## src/rtl/regfile_wr_arbiter.sv

```systemverilog
// -----------------------------------------------------------------------------
// regfile_wr_arbiter
//
// Shares the single write port of the 32 x 128-bit wide-word register file
// between two requesters: A (pipeline writeback) and B (load/memory unit).
// Arbitration is round-robin with valid/ready handshakes. A requester can hold
// the grant for a bounded burst of up to MAX_LOCK back-to-back transfers by
// raising its lock input. The register-file write signals are registered, so an
// accepted request appears on them in the following cycle, for one cycle only.
//
// Optional feature: define REGFILE_WR_ARB_INIT_EN to add a clear sweep after
// every reset. The sweep writes zero to every register before either requester
// is served. Without the macro, the arbiter is idle straight after reset and
// init_busy is tied low.
//
// Ports
//   clk, rst_n              clock, asynchronous active-low reset
//   a_valid/a_ready         requester A handshake (ready is combinational)
//   a_addr/a_data/a_byteen  requester A write address, data and byte enables
//   a_lock                  A asks to keep the grant after this transfer
//   b_*                     the same set for requester B
//   wren/wraddr/wrdata/wrbyteen  registered write port to the register file
//   owner                   00 none, 01 A holds a lock, 10 B holds a lock
//   init_busy               clear sweep in progress
// -----------------------------------------------------------------------------
module regfile_wr_arbiter #(
   parameter int DATA_W   = 128,
   parameter int ADDR_W   = 5,
   parameter int NUM_REGS = 32,
   parameter int MAX_LOCK = 4
) (
   input  logic                clk,
   input  logic                rst_n,
   input  logic                a_valid,
   output logic                a_ready,
   input  logic [ADDR_W-1:0]   a_addr,
   input  logic [DATA_W-1:0]   a_data,
   input  logic [DATA_W/8-1:0] a_byteen,
   input  logic                a_lock,
   input  logic                b_valid,
   output logic                b_ready,
   input  logic [ADDR_W-1:0]   b_addr,
   input  logic [DATA_W-1:0]   b_data,
   input  logic [DATA_W/8-1:0] b_byteen,
   input  logic                b_lock,
   output logic                wren,
   output logic [ADDR_W-1:0]   wraddr,
   output logic [DATA_W-1:0]   wrdata,
   output logic [DATA_W/8-1:0] wrbyteen,
   output logic [1:0]          owner,
   output logic                init_busy
);

   localparam int BE_W = DATA_W / 8;
   localparam int CNT_W = $clog2(MAX_LOCK + 1);
   // The lock counter reaches this value on the last grant of a burst.
   localparam logic [CNT_W-1:0] CNT_LAST = CNT_W'(MAX_LOCK - 1);
   // With MAX_LOCK of 1, a lock can never extend past the first grant.
   localparam bit LOCK_EN = (MAX_LOCK > 1);

   // Elaboration-time sanity check of the configuration.
   if ((MAX_LOCK < 1) || (NUM_REGS < 1) || (NUM_REGS > (2 ** ADDR_W)) || ((DATA_W % 8) != 0)) begin : g_bad_cfg
      $error("regfile_wr_arbiter: illegal parameter combination");
   end

   typedef enum logic [1:0] {
      ST_IDLE  = 2'b00,
      ST_OWN_A = 2'b01,
      ST_OWN_B = 2'b10,
      ST_INIT  = 2'b11
   } state_e;

`ifdef REGFILE_WR_ARB_INIT_EN
   localparam state_e RESET_STATE = ST_INIT;
   localparam logic [ADDR_W-1:0] LAST_ADDR = ADDR_W'(NUM_REGS - 1);
`else
   localparam state_e RESET_STATE = ST_IDLE;
`endif

   // The owner code exposed outside; the sweep and idle both report "none".
   function automatic logic [1:0] owner_code(input state_e st);
      logic [1:0] code;
      case (st)
         ST_OWN_A: code = 2'b01;
         ST_OWN_B: code = 2'b10;
         default:  code = 2'b00;
      endcase
      return code;
   endfunction

   state_e           state_q, state_d;
   logic [CNT_W-1:0] cnt_q, cnt_d;
   // Round-robin pointer: 1 when B won the last grant, so A wins the next tie.
   logic             ptr_b_q, ptr_b_d;
   logic             a_gnt_s, b_gnt_s;

   logic              wren_q;
   logic [ADDR_W-1:0] wraddr_q;
   logic [DATA_W-1:0] wrdata_q;
   logic [BE_W-1:0]   wrbyteen_q;
   logic [1:0]        owner_q;

`ifdef REGFILE_WR_ARB_INIT_EN
   logic [ADDR_W-1:0] init_addr_q;
   logic              init_busy_q;
`endif

   // Grant selection and next-state for the arbitration FSM.
   always_comb begin
      a_gnt_s = 1'b0;
      b_gnt_s = 1'b0;
      state_d = state_q;
      cnt_d   = cnt_q;
      ptr_b_d = ptr_b_q;
      case (state_q)
         ST_IDLE: begin
            if (a_valid && (!b_valid || ptr_b_q)) begin
               a_gnt_s = 1'b1;
               ptr_b_d = 1'b0;
               if (a_lock && LOCK_EN) begin
                  state_d = ST_OWN_A;
                  cnt_d   = CNT_W'(1);
               end else begin
                  state_d = ST_IDLE;
               end
            end else if (b_valid) begin
               b_gnt_s = 1'b1;
               ptr_b_d = 1'b1;
               if (b_lock && LOCK_EN) begin
                  state_d = ST_OWN_B;
                  cnt_d   = CNT_W'(1);
               end else begin
                  state_d = ST_IDLE;
               end
            end else begin
               state_d = ST_IDLE;
            end
         end
         ST_OWN_A: begin
            // A dropping valid ends the burst without a grant this cycle.
            if (a_valid) begin
               a_gnt_s = 1'b1;
               ptr_b_d = 1'b0;
               if (a_lock && (cnt_q < CNT_LAST)) begin
                  cnt_d = cnt_q + CNT_W'(1);
               end else begin
                  state_d = ST_IDLE;
                  cnt_d   = {CNT_W{1'b0}};
               end
            end else begin
               state_d = ST_IDLE;
               cnt_d   = {CNT_W{1'b0}};
            end
         end
         ST_OWN_B: begin
            if (b_valid) begin
               b_gnt_s = 1'b1;
               ptr_b_d = 1'b1;
               if (b_lock && (cnt_q < CNT_LAST)) begin
                  cnt_d = cnt_q + CNT_W'(1);
               end else begin
                  state_d = ST_IDLE;
                  cnt_d   = {CNT_W{1'b0}};
               end
            end else begin
               state_d = ST_IDLE;
               cnt_d   = {CNT_W{1'b0}};
            end
         end
`ifdef REGFILE_WR_ARB_INIT_EN
         ST_INIT: begin
            if (init_addr_q == LAST_ADDR) begin
               state_d = ST_IDLE;
            end else begin
               state_d = ST_INIT;
            end
         end
`endif
         default: begin
            state_d = ST_IDLE;
            cnt_d   = {CNT_W{1'b0}};
         end
      endcase
   end

   // Readies are forced low while reset is held, even though the FSM is idle.
   assign a_ready = a_gnt_s & rst_n;
   assign b_ready = b_gnt_s & rst_n;

   // FSM state, round-robin pointer, lock count and registered write port.
   always_ff @(posedge clk or negedge rst_n) begin
      if (!rst_n) begin
         state_q     <= RESET_STATE;
         cnt_q       <= {CNT_W{1'b0}};
         ptr_b_q     <= 1'b1;
         owner_q     <= 2'b00;
         wren_q      <= 1'b0;
         wraddr_q    <= {ADDR_W{1'b0}};
         wrdata_q    <= {DATA_W{1'b0}};
         wrbyteen_q  <= {BE_W{1'b0}};
`ifdef REGFILE_WR_ARB_INIT_EN
         init_addr_q <= {ADDR_W{1'b0}};
         init_busy_q <= 1'b1;
`endif
      end else begin
         state_q <= state_d;
         cnt_q   <= cnt_d;
         ptr_b_q <= ptr_b_d;
         owner_q <= owner_code(state_d);
`ifdef REGFILE_WR_ARB_INIT_EN
         init_busy_q <= (state_d == ST_INIT);
         if (state_q == ST_INIT) begin
            wren_q      <= 1'b1;
            wraddr_q    <= init_addr_q;
            wrdata_q    <= {DATA_W{1'b0}};
            wrbyteen_q  <= {BE_W{1'b1}};
            init_addr_q <= init_addr_q + ADDR_W'(1);
         end else
`endif
         // A zero byte-enable transfer is accepted but never reaches the file;
         // the address/data/byteen outputs keep their previous values.
         if (a_gnt_s && (a_byteen != {BE_W{1'b0}})) begin
            wren_q     <= 1'b1;
            wraddr_q   <= a_addr;
            wrdata_q   <= a_data;
            wrbyteen_q <= a_byteen;
         end else if (b_gnt_s && (b_byteen != {BE_W{1'b0}})) begin
            wren_q     <= 1'b1;
            wraddr_q   <= b_addr;
            wrdata_q   <= b_data;
            wrbyteen_q <= b_byteen;
         end else begin
            wren_q <= 1'b0;
         end
      end
   end

   assign wren     = wren_q;
   assign wraddr   = wraddr_q;
   assign wrdata   = wrdata_q;
   assign wrbyteen = wrbyteen_q;
   assign owner    = owner_q;
`ifdef REGFILE_WR_ARB_INIT_EN
   assign init_busy = init_busy_q;
`else
   assign init_busy = 1'b0;
`endif

endmodule

```

## config.mk

```make
export PLATFORM = ihp-sg13g2
export DESIGN_NAME = regfile_wr_arbiter
export DESIGN_NICKNAME = d
export VERILOG_FILES = /design/src/rtl/regfile_wr_arbiter.sv
export SDC_FILE = /design/constraint.sdc
export NUM_CORES = 1
export LEC_CHECK = 0
export ABC_AREA = 0
export BUFFER_PORTS_ARGS = -buffer_cell sg13g2_buf_2
export CAP_MARGIN = 40
export CELL_PAD_IN_SITES_DETAIL_PLACEMENT = 1
export CELL_PAD_IN_SITES_GLOBAL_PLACEMENT = 1
export CORE_ASPECT_RATIO = 0.75
export CORE_MARGIN = 22
export CORE_UTILIZATION = 39
export DETAILED_ROUTE_END_ITERATION = 7
export GPL_TIMING_DRIVEN = 0
export PLACE_DENSITY_LB_ADDON = 0.1
export SLEW_MARGIN = 25
export SYNTH_ARGS = -nofsm -noshare
export SYNTH_HDL_FRONTEND = slang
export SYNTH_SLANG_ARGS = --single-unit
```

## constraint.sdc

```tcl
create_clock -name clk -period 1.87 [get_ports clk]
set_input_delay 0.187 -clock clk [delete_from_list [all_inputs] [get_ports clk]]
set_output_delay 0.187 -clock clk [all_outputs]
set_load 0.005 [all_outputs]
```

Word level (Yosys, flattened, before mapping). Index checks and enable logic that the tools add are counted.

Multiplexer cells: 37. Reductions and logical operators: 14. Shift operators: 0. Add/sub/neg operators: 1. Multipliers: 0. Bitwise logic cells: 2. Divide/modulo/power cells: 0. Equal/unequal tests: 8. Magnitude comparators: 1.

Operators with widths (number): $mux W128 (2); $mux W16 (2); $reduce_bool A16 Y1 (2); $mux W3 (8); $mux W2 (7); $mux W1 (10); $mux W5 (2); $ne A3 B3 Y1 const B (3); $pmux W3 S3 (1); $pmux W2 S3 (1); $logic_and A1 B1 Y1 (5); $eq A2 B1 Y1 const B (2); $eq A2 B2 Y1 const B (2); $pmux W1 S2 (2); $pmux W2 S2 (1); $add A3 B1 Y3 const B (1); $lt A3 B2 Y1 const B (1); $pmux W1 S3 (1); $reduce_and A3 Y1 (1); $reduce_bool A3 Y1 (1); $and A1 B1 Y1 (2); $logic_not A2 Y1 (1); $ne A2 B2 Y1 const B (1); $reduce_and A2 Y1 (1); 3 further kinds (3).

Register bits after elaboration: 158. Latch bits: 0. Output and inout bits: 155. Input bits: 304. Memories kept: 0. Bits in writable memories: 0. Bits in read-only memories: 0. Word-level logic and storage cells: 71.

Depth between registers and ports, before layout. Gate-level depths: netlist (run 1).

Depth after elaboration: 8. Mapped depth: 9. Gate-level depth less buffers: 5.

Worst setup path before layout (run 1). Ideal clock, no wire load.

Path kind: register to register. Start point: register owner[0] (netlist name). End point: register wrdata_q[66], in the netlist wrdata[66]. Arrival time: 0.939 ns. Data required time: 1.743 ns. Slack: 0.804 ns. Buffers on the path: 4. Library setup time: 0.127 ns. Stages on the path, launching flop included: 10. Clock period less this slack: 1.066 ns. Cells stage by stage: dfrbpq_1 -> nand2b_1 -> a21oi_2 -> buf_8 -> and2_1 -> buf_8 -> buf_16 -> buf_8 -> a21oi_2 -> a22oi_1.

RTL lines: to (signal assigned) (RTL line 199) `wrdata_q <= {DATA_W{1'b0}};`; to (signal assigned) (RTL line 225) `wrdata_q <= a_data;`; to (signal assigned) (RTL line 230) `wrdata_q <= b_data;`; to (decl) (RTL line 99) `logic [DATA_W-1:0] wrdata_q;`.

Final worst setup path (run 1).
Start point: input a_byteen[10]. End point: register wrdata_q[100], in the netlist wrdata[100].

Word-level cells in the longest chain between the ends: 3. Elaborated cells on any way between the ends: 4. Those cells by class: mux (1); reduce/logical (3).

Ends and longest elaborated chain: from (decl) (RTL line 38) `input logic [DATA_W/8-1:0] a_byteen,`; $reduce_bool A16 Y1 (*) (RTL line 222) `if (a_gnt_s && (a_byteen != {BE_W{1'b0}})) begin`; $logic_and A1 B1 Y1 (*) (RTL line 222); $mux W128 / $reduce_bool A2 Y1 (equally long branches).

Mark *: on every way between the ends. The rest lies on a longest branch, timed or not. A chain may end at the register's enable or synchronous reset.

==> flow_metrics.env, run 1 <==
export IMPL_path_class="in2reg"
export IMPL_fmax_mhz=556
export IMPL_fanout_violations=1
export IMPL_required_ps=2130
export IMPL_path_cells="dlygate4sd3_1 > buf_2 > nor4_2 > nand4_1 > and2_1 > buf_8 > buf_8 > buf_2 > buf_4 > a22oi_1 > dlygate4sd3_1"
export IMPL_drive_above_1_share=0.425
export IMPL_clockBufferDepth=3
export IMPL_power_total_mw=11.9
export IMPL_synth_nets=1154
export IMPL_synth_top_flop_cell="dfrbpq_1"
export IMPL_cp_top_family="buffers and inverters"
export IMPL_switchingPower_mw=2.84
export IMPL_avgRoutedWirePerCell_um=40.2
export IMPL_intPower_mw=9.10
export IMPL_yosysSeqAreaShare=0.515
export IMPL_yosys_top_cells_area="dfrbpq_1 (52%), a22oi_1 (11%), a21oi_2 (11%), nand2_1 (6.9%), buf_8 (5.1%)"
export IMPL_die_area_um2=57000
export IMPL_cts_made_buffers=49
export IMPL_first_iter_violations=703
export IMPL_critPathMaxFanout=8
export IMPL_gpl_final_weighted_congestion=0.631
export IMPL_synth_seq_cells=155
export IMPL_cts_tree="done"
export IMPL_finalSetupViolCount=0
export IMPL_grt_first_pass_wirelength_um=95300
export IMPL_dieHeight_um=212
export IMPL_drcViolationCount=0
export IMPL_switching_share=0.238
export IMPL_synth_top_area_cell="dfrbpq_1"
export IMPL_antenna_left=0
export IMPL_post_dp_cell_area_um2=19500
export IMPL_via_count=10300
export IMPL_clkTransAtPathRegs_ps=30
export IMPL_combPwrFrac=0.219
export IMPL_skew_ps=5.24
export IMPL_p_per_area_nw_per_um2=483
export IMPL_p_leak_nw=857
export IMPL_critPathCaptureType="flop"
export IMPL_start_util=0.395
export IMPL_antenna_found_initial=0
export IMPL_grt_pass1_vias=10600
export IMPL_diodes=0
export IMPL_area_delta_synth_final_pct=67.8
export IMPL_maxCapViolations=0
export IMPL_clock_latency_ps=370
export IMPL_max_stage_delay_ps=380
export IMPL_layout_nets=1973
export IMPL_r2r_setup_slack_ps=100
export IMPL_via_per_inst=6.16
export IMPL_dp_hpwl_um=44800
export IMPL_worstPathArrival_ps=2050
export IMPL_maxSlewViolCount=0
export IMPL_slew_headroom=0.877
export IMPL_dp_cells=1398
export IMPL_cts_setup_buffers=0
export IMPL_status="finished with violations"
export IMPL_yosysTopAreaCellShare=0.515
export IMPL_rsz0062_at_grt="no"
export IMPL_synth_most_common_cell="dfrbpq_1"
export IMPL_die_w_um=268
export IMPL_grt_use_total=0.152
export IMPL_post_place_ws_ps=-175
export IMPL_routed_wl_um=67100
export IMPL_worst_path_buf_inv=7
export IMPL_hold_viol_final=0
export IMPL_cp_start_kind="input port"
export IMPL_cts_root_buf="buf_8"
export IMPL_hold_class="in2reg"
export IMPL_ys_warn_count=1
export IMPL_worst_pin_slew_ps=309
export IMPL_timing_hold_ws_ps=18.3
export IMPL_fin_area_um2=24700
export IMPL_critPathSlowestCell="dlygate4sd3_1"
export IMPL_io_buffers=457
export IMPL_synth_cell_types=26
export IMPL_violations="fanout limit"
export IMPL_drt_pass1_iter_count=5
export IMPL_coreArea_um2=37300
export IMPL_period_share=0.962
export IMPL_num_io_pins=459
export IMPL_fin_cells=1672
export IMPL_pwr_share_seq=0.462
export IMPL_worst_slack_ps=70.9
export IMPL_placementRows=44
export IMPL_grt_max_degree=17
export IMPL_synth_common_cells="dfrbpq_1 (155), a22oi_1 (148), nand2_1 (140), inv_1 (135), a21oi_2 (109)"
export IMPL_syn_avg_cell_area_um2=17.3
export IMPL_syn_area_um2=14700
export IMPL_synthCells=850
export IMPL_htree_levels=5
export IMPL_ir_worst_vdd_v=0.0111
export IMPL_pwr_share_clk=0.319
export IMPL_tapCellCount=0
export IMPL_finalCriticalPeriod_ps=1800
export IMPL_cts_sinks=155
export IMPL_overflow=0
==> kinds of logic (layout without fill, tap and decap cells) <==
kind of cell,Yosys count,count (layout),synth area share
flops,155,155,0.515
buf+inv,203,1025,0.135
other cells,1,1,0.000493
compound gates,308,308,0.248
simple gates,183,183,0.101
==> what timing repair did <==
item,in CTS,in global routing
pin swaps,0,1
resized for setup,7,18
hold buffers,214,6
setup endpoints to repair,81,89
endpoints found under the hold margin,145,5
==> per-stage QoR <==
step           setup TNS, ps  utilization
2_1_floorplan              0            -
3_3_place_gp          -91910        0.506
3_5_place_dp          -10750        0.524
4_1_cts                    0        0.659
5_1_grt                    0        0.663
6_report                   0        0.663
==> state kept, by name, indices dropped and copies added (netlist names) <==
register / flops
wrdata: 128
wrbyteen: 16
wraddr: 5
cnt_q: 2
owner: 2
ptr_b_q: 1
wren: 1
==> worst reg2reg max path, delay by kind of cell (launching register included) <==
family,cells,stage delay [ps]
AOI/OAI and AO/OA,3,310
and+or+nand+nor,2,270
buffers and inverters,7,810
DFF,1,230
==> final cells by class <==
| type | instances | area [µm²] |
|---|---|---|
| Clock buffer | 49 | 1500 |
| Clock inverter | 5 | 27.2 |
| Multi-Input combinational cell | 491 | 5140 |
| Inverter | 135 | 735 |
| Tie cell | 1 | 7.26 |
| Buffer | 68 | 1260 |
| Fill cell | 2369 | 12600 |
| Sequential cell | 155 | 7590 |
| Timing Repair Buffer | 768 | 8460 |
==> placed cells by master (no fill, tap or decap), drive strengths merged, types with 2 or more instances in the layout <==
| master | count |
|---|---|
| inv | 140 |
| nand2b | 2 |
| nor2 | 17 |
| and2 | 4 |
| buf | 665 |
| a21o | 2 |
| a21oi | 155 |
| nor4 | 9 |
| o21ai | 3 |
| dlygate4sd3 | 220 |
| dfrbpq | 155 |
| nand3 | 4 |
| nor2b | 2 |
| a22oi | 148 |
| nand2 | 140 |
| nand4 | 2 |
==> path summary, 6_finish.rpt <==
path                                              from                      end  cells after the start
worst max-delay path                      a_byteen[10]  wrdata[100]$_DFFE_PN0P_                     11
worst min-delay path                        a_data[62]   wrdata[62]$_DFFE_PN0P_                      3
worst max register to register      owner[0]$_DFF_PN0_   wrdata[70]$_DFFE_PN0P_                     12
worst min register to register  wrdata[25]$_DFFE_PN0P_   wrdata[25]$_DFFE_PN0P_                      2
max in group asynchronous                        rst_n  wrbyteen[4]$_DFFE_PN0P_                      6
min in group asynchronous                        rst_n   wrdata[81]$_DFFE_PN0P_                      3
==> layer usage <==
layer,vias up,routed length [µm],GRT usage
Metal5,-,138,0.00102
Metal4,6,3080,0.00790
Metal3,409,26800,0.214
Metal2,5216,37200,0.408
Metal1,4668,-,-
==> power by group through the flow <==
stage | logic [mW] | clock network, mW | registers (mW)
floorplan | 0.919 | 0 | 5.48
global placement | 2.04 | 0 | 5.50
detailed placement | 2.17 | 0 | 5.50
CTS | 2.47 | 3.76 | 5.47
global route | 2.80 | 3.95 | 5.56
finish | 2.62 | 3.81 | 5.52
Note: power is estimated with default switching activity, not from simulation.
==> run 2: changes to the inputs <==
--- a/config.mk
+++ b/config.mk
@@ -16,6 +16,7 @@
 export DETAILED_ROUTE_END_ITERATION = 7
 export GPL_TIMING_DRIVEN = 0
 export PLACE_DENSITY_LB_ADDON = 0.1
+export SETUP_SLACK_MARGIN = 0.3
 export SLEW_MARGIN = 25
 export SYNTH_ARGS = -nofsm -noshare
 export SYNTH_HDL_FRONTEND = slang
==> flow_metrics.env, run 2 (synthesis results as in run 1) <==
export IMPL_die_area_um2=57000
export IMPL_fillers=2350
export IMPL_diodes=0
export IMPL_antenna_left=0
export IMPL_maxSlewViolCount=0
export IMPL_worstPathArrival_ps=1350
export IMPL_io_buffers=457
export IMPL_drive_above_1_share=0.441
export IMPL_first_iter_violations=611
export IMPL_finalCriticalPeriod_ps=1530
export IMPL_switchingPower_mw=2.84
export IMPL_fin_cells=1685
export IMPL_cts_sinks=155
export IMPL_p_per_area_nw_per_um2=478
export IMPL_pwr_share_clk=0.318
export IMPL_fanout_violations=1
export IMPL_switching_share=0.237
export IMPL_cp_startpoint="owner[0]$_DFF_PN0_"
export IMPL_routed_wl_um=67200
export IMPL_period_share=0.821
export IMPL_cts_tree="done"
export IMPL_final_common_cell="buf_2"
export IMPL_hold_viol_final=0
export IMPL_gpl_final_weighted_congestion=0.631
export IMPL_clock_latency_ps=380
export IMPL_ir_worst_vdd_v=0.0117
export IMPL_cts_made_buffers=49
export IMPL_tapCellCount=0
export IMPL_timing_hold_ws_ps=22.8
export IMPL_dp_cells=1398
export IMPL_critPathCaptureType="output pin"
export IMPL_coreArea_um2=37300
export IMPL_critPathSlowestCell="dfrbpq_2"
export IMPL_cts_root_buf="buf_8"
export IMPL_avgRoutedWirePerCell_um=39.9
export IMPL_dp_hpwl_um=44800
export IMPL_status="finished with violations"
export IMPL_worst_pin_slew_ps=302
export IMPL_num_io_pins=459
export IMPL_skew_ps=7.14
export IMPL_via_per_inst=6.09
export IMPL_worst_slack_ps=335
export IMPL_r2r_start="owner[0]$_DFF_PN0_"
export IMPL_hold_class="in2reg"
export IMPL_drt_pass1_iter_count=5
export IMPL_pwr_share_seq=0.460
export IMPL_rsz0062_at_grt="yes"
export IMPL_dieHeight_um=212
export IMPL_cp_start_kind="flop"
export IMPL_antenna_found_initial=0
export IMPL_drcViolationCount=0
export IMPL_worst_path_buf_inv=5
export IMPL_placementRows=44
export IMPL_clockBufferDepth=3
export IMPL_path_class="reg2out"
export IMPL_critPathMaxFanout=8
export IMPL_finalSetupViolCount=0
export IMPL_overflow=0
export IMPL_htree_levels=5
export IMPL_layout_nets=1986
export IMPL_grt_max_degree=17
export IMPL_p_leak_nw=844
export IMPL_wl_metal2_um=37400
export IMPL_via_count=10300
export IMPL_die_w_um=268
export IMPL_top_layer="Metal5"
export IMPL_grt_use_total=0.150
export IMPL_maxCapViolations=0
export IMPL_dr_wl_metal4_um=3210
export IMPL_grt_first_pass_wirelength_um=94300
export IMPL_cp_top_family="buffers and inverters"
export IMPL_fmax_mhz=652
export IMPL_violations="fanout limit"
export IMPL_post_dp_cell_area_um2=19500
export IMPL_fin_area_um2=25100
export IMPL_intPower_mw=9.15
export IMPL_layout_common_cells="buf_2 (498), dlygate4sd3_1 (224), dfrbpq_1 (153)"
export IMPL_grt_pass1_vias=10700
export IMPL_post_place_ws_ps=-175
export IMPL_dr_wl_metal3_um=26500
export IMPL_max_stage_delay_ps=210
export IMPL_start_util=0.395
export IMPL_largest_register_ffs=128
export IMPL_clkTransAtPathRegs_ps=30
export IMPL_hold_start="b_data[50]"
export IMPL_slew_headroom=0.879
export IMPL_combPwrFrac=0.222
export IMPL_path_cells="nand2b_2 > a21oi_2 > buf_8 > buf_4 > buf_2 > buf_8 > and2_1 > buf_2"
export IMPL_required_ps=1680
export IMPL_area_delta_synth_final_pct=70.2
==> run 2: repair_timing <==
item | 4_1_cts | 5_1_grt
endpoints found under the setup margin | 131 | 118
pin swaps | 0 | 6
gates cloned | 0 | 0
setup buffers | 1 | 8
hold buffers | 214 | 10
hold endpoints to repair | 145 | 9
gates resized for setup | 49 | 34
==> run 2: area by class of cell <==
type                    count  area, µm²  share of cell area
multi-input cells         491       5150               0.205
clock inverters             5       27.2             0.00109
repair buffers            781       8800               0.351
flip-flops and latches    155       7600               0.303
clock buffers              49       1500              0.0600
inverters                 135        737              0.0294
tie cells                   1       7.26            0.000289
plain buffers              68       1260              0.0502
==> run 2: power groups by stage <==
stage               Sequential, mW  Combinational (mW)  Clock, mW
global route                  5.56                2.85       3.96
detailed placement            5.50                2.17          0
global placement              5.50                2.04          0
finish                        5.52                2.66       3.81
CTS                           5.48                2.49       3.76
floorplan                     5.48               0.919          0
==> run 2: stage by stage <==
step	utilization	TNS, ps	power [mW]
final	0.673	0	12.0
after global routing	0.673	0	12.4
after CTS	0.663	0	11.7
after detailed placement	0.524	-10750	7.67
after global placement	0.506	-91910	7.54
after floorplan	-	0	6.40
==> run 2: worst register-to-register path, stage by stage (launching register included) <==
cell	delay [ps]
dfrbpq_2	210
nand2b_2	130
a21oi_2	80
buf_8	80
buf_4	110
and2_1	110
buf_8	110
buf_16	90
buf_8	80
buf_8	80
buf_4	130
a21oi_2	80
a22oi_1	90
==> run 2: worst paths after layout <==
| kind | cells after the start | end | slack [ps] |
|---|---|---|---|
| worst max-delay path | 8 | b_ready | 340 |
| worst min-delay path | 3 | wrdata[50]$_DFFE_PN0P_ | 20 |
| worst max register to register | 12 | wrdata[52]$_DFFE_PN0P_ | 360 |
| worst min register to register | 2 | wrdata[89]$_DFFE_PN0P_ | 290 |
| max in group asynchronous | 5 | wrdata[101]$_DFFE_PN0P_ | 710 |
| min in group asynchronous | 3 | wrdata[81]$_DFFE_PN0P_ | 400 |
==> run 2: routing by layer <==
metal | global-route usage | up-vias
Metal2 | 0.401 | 5171
Metal4 | 0.00966 | 8
Metal5 | 0 | -
Metal1 | - | 4689
Metal3 | 0.212 | 390
==> run 3: changes to the inputs <==
--- a/config.mk
+++ b/config.mk
@@ -12,7 +12,7 @@
 export CELL_PAD_IN_SITES_GLOBAL_PLACEMENT = 1
 export CORE_ASPECT_RATIO = 0.75
 export CORE_MARGIN = 22
-export CORE_UTILIZATION = 39
+export CORE_UTILIZATION = 33
 export DETAILED_ROUTE_END_ITERATION = 7
 export GPL_TIMING_DRIVEN = 0
 export PLACE_DENSITY_LB_ADDON = 0.1
==> constraint.sdc (replaced) <==
create_clock -name clk -period 1.35 [get_ports clk]
set_input_delay 0.135 -clock clk [delete_from_list [all_inputs] [get_ports clk]]
set_output_delay 0.135 -clock clk [all_outputs]
set_load 0.005 [all_outputs]
==> flow_metrics.env, run 3 (synthesis results as in run 1) <==
export IMPL_placementRows=48
export IMPL_io_buffers=457
export IMPL_dp_hpwl_um=44900
export IMPL_fillers=2707
export IMPL_cts_made_buffers=49
export IMPL_final_util=0.657
export IMPL_clkTransAtPathRegs_ps=30
export IMPL_via_count=10800
export IMPL_worst_slack_ps=-325
export IMPL_grt_first_pass_wirelength_um=101000
export IMPL_htree_levels=5
export IMPL_critPathCaptureType="flop"
export IMPL_required_ps=1610
export IMPL_routed_wl_um=71600
export IMPL_largest_register_ffs=128
export IMPL_cts_tree="done"
export IMPL_hold_class="in2reg"
export IMPL_tns_ps=-8230
export IMPL_grt_use_total=0.141
export IMPL_overflow=0
export IMPL_dieHeight_um=227
export IMPL_antenna_left=0
export IMPL_finalSetupViolCount=134
export IMPL_status="finished with violations"
export IMPL_finalCriticalPeriod_ps=1680
export IMPL_antenna_found_initial=0
export IMPL_worst_pin_slew_ps=316
export IMPL_cts_root_buf="buf_8"
export IMPL_gpl_final_weighted_congestion=0.625
export IMPL_clockBufferDepth=3
export IMPL_final_common_cell="buf_2"
export IMPL_die_w_um=288
export IMPL_fanout_violations=1
export IMPL_critPathMaxFanout=2
export IMPL_grt_max_degree=17
export IMPL_p_per_area_nw_per_um2=604
export IMPL_fmax_mhz=597
export IMPL_start_util=0.333
export IMPL_via_per_inst=5.91
export IMPL_path_class="reg2reg"
export IMPL_die_area_um2=65400
export IMPL_cts_sinks=155
export IMPL_hold_viol_final=0
export IMPL_coreArea_um2=44200
export IMPL_cp_start_kind="flop"
export IMPL_first_iter_violations=763
export IMPL_grt_pass1_vias=11300
export IMPL_ir_worst_vdd_v=0.0113
export IMPL_clock_latency_ps=380
export IMPL_drive_above_1_share=0.455
export IMPL_slew_headroom=0.874
export IMPL_area_delta_synth_final_pct=97.2
export IMPL_avgRoutedWirePerCell_um=39.4
export IMPL_drcViolationCount=0
export IMPL_violations="fanout limit, setup timing"
export IMPL_num_io_pins=459
export IMPL_rsz0062_at_grt="yes"
export IMPL_maxSlewViolCount=0
export IMPL_skew_ps=8.89
export IMPL_worstPathArrival_ps=1940
export IMPL_tapCellCount=0
export IMPL_drt_pass1_iter_count=6
export IMPL_maxCapViolations=0
export IMPL_period_share=1.24
export IMPL_layout_nets=2121
export IMPL_p_leak_nw=1120
export IMPL_post_place_ws_ps=-751
export IMPL_timing_hold_ws_ps=29.0
export IMPL_diodes=0
export IMPL_layout_common_cells="buf_2 (493), dlygate4sd3_1 (299), dfrbpq_1 (152)"
export IMPL_power_total_mw=17.6
-- run 3: path summary, 6_finish.rpt --
kind	startpoint	endpoint	slack [ps]	cells past startpoint
max in group asynchronous	rst_n	wrdata[101]$_DFFE_PN0P_	470	4
min	b_byteen[5]	wrbyteen[5]$_DFFE_PN0P_	30	3
min reg2reg	wrdata[34]$_DFFE_PN0P_	wrdata[34]$_DFFE_PN0P_	290	2
max reg2reg	owner[0]$_DFF_PN0_	ptr_b_q$_DFFE_PN1P_	-330	18
min in group asynchronous	rst_n	wrdata[22]$_DFFE_PN0P_	260	2
max	owner[0]$_DFF_PN0_	ptr_b_q$_DFFE_PN1P_	-330	18
-- run 3: metal layers --
layer   routed length [µm]  up-vias  GRT usage
Metal5                  28        -          0
Metal1                   -     4975          -
Metal3               28000      376      0.194
Metal2               40400     5405      0.386
Metal4                3240        6    0.00916
-- run 3: critical path, stage by stage (launching register included) --
cell and delay (ps):
dfrbpq_2 190, nand2b_2 120, buf_1 80, buf_1 70, buf_1 70, buf_2 80, buf_2 70, buf_1 60
buf_2 70, buf_2 80, buf_1 70, buf_1 70, buf_2 90, buf_8 80, buf_8 70, buf_8 70
buf_1 60, buf_1 70, a21o_1 100
-- run 3: final cells by class --
type                       count  area (µm²)  share of cell area
buffer                        68        1780              0.0611
clock buffer                  49        1500              0.0517
clock inverter                 5        27.2            0.000936
inverter                     135         737              0.0253
multi-input combinational    491        5250               0.181
sequential                   155        7600               0.261
tie                            1        7.26            0.000250
timing repair buffer         916       12200               0.419
-- run 3: repair_timing --
action / 4_1_cts / 5_1_grt
hold buffers: 299 / 0
setup endpoints to repair: 152 / 158
setup buffers: 65 / 6
pin swaps: 70 / 36
resized for setup: 277 / 39
hold endpoints to repair: 151 / 0
-- run 3: through the flow --
step	cells	area, µm²
floorplan	850	14700
global placement	1307	18900
detailed placement	1396	19500
CTS	1814	28800
global route	1820	29100
finish	1820	29100
-- run 3: power by group --
part           internal, mW  switching (mW)
combinational          2.65            2.02
sequential             7.28           0.358
clock                  3.53            1.73
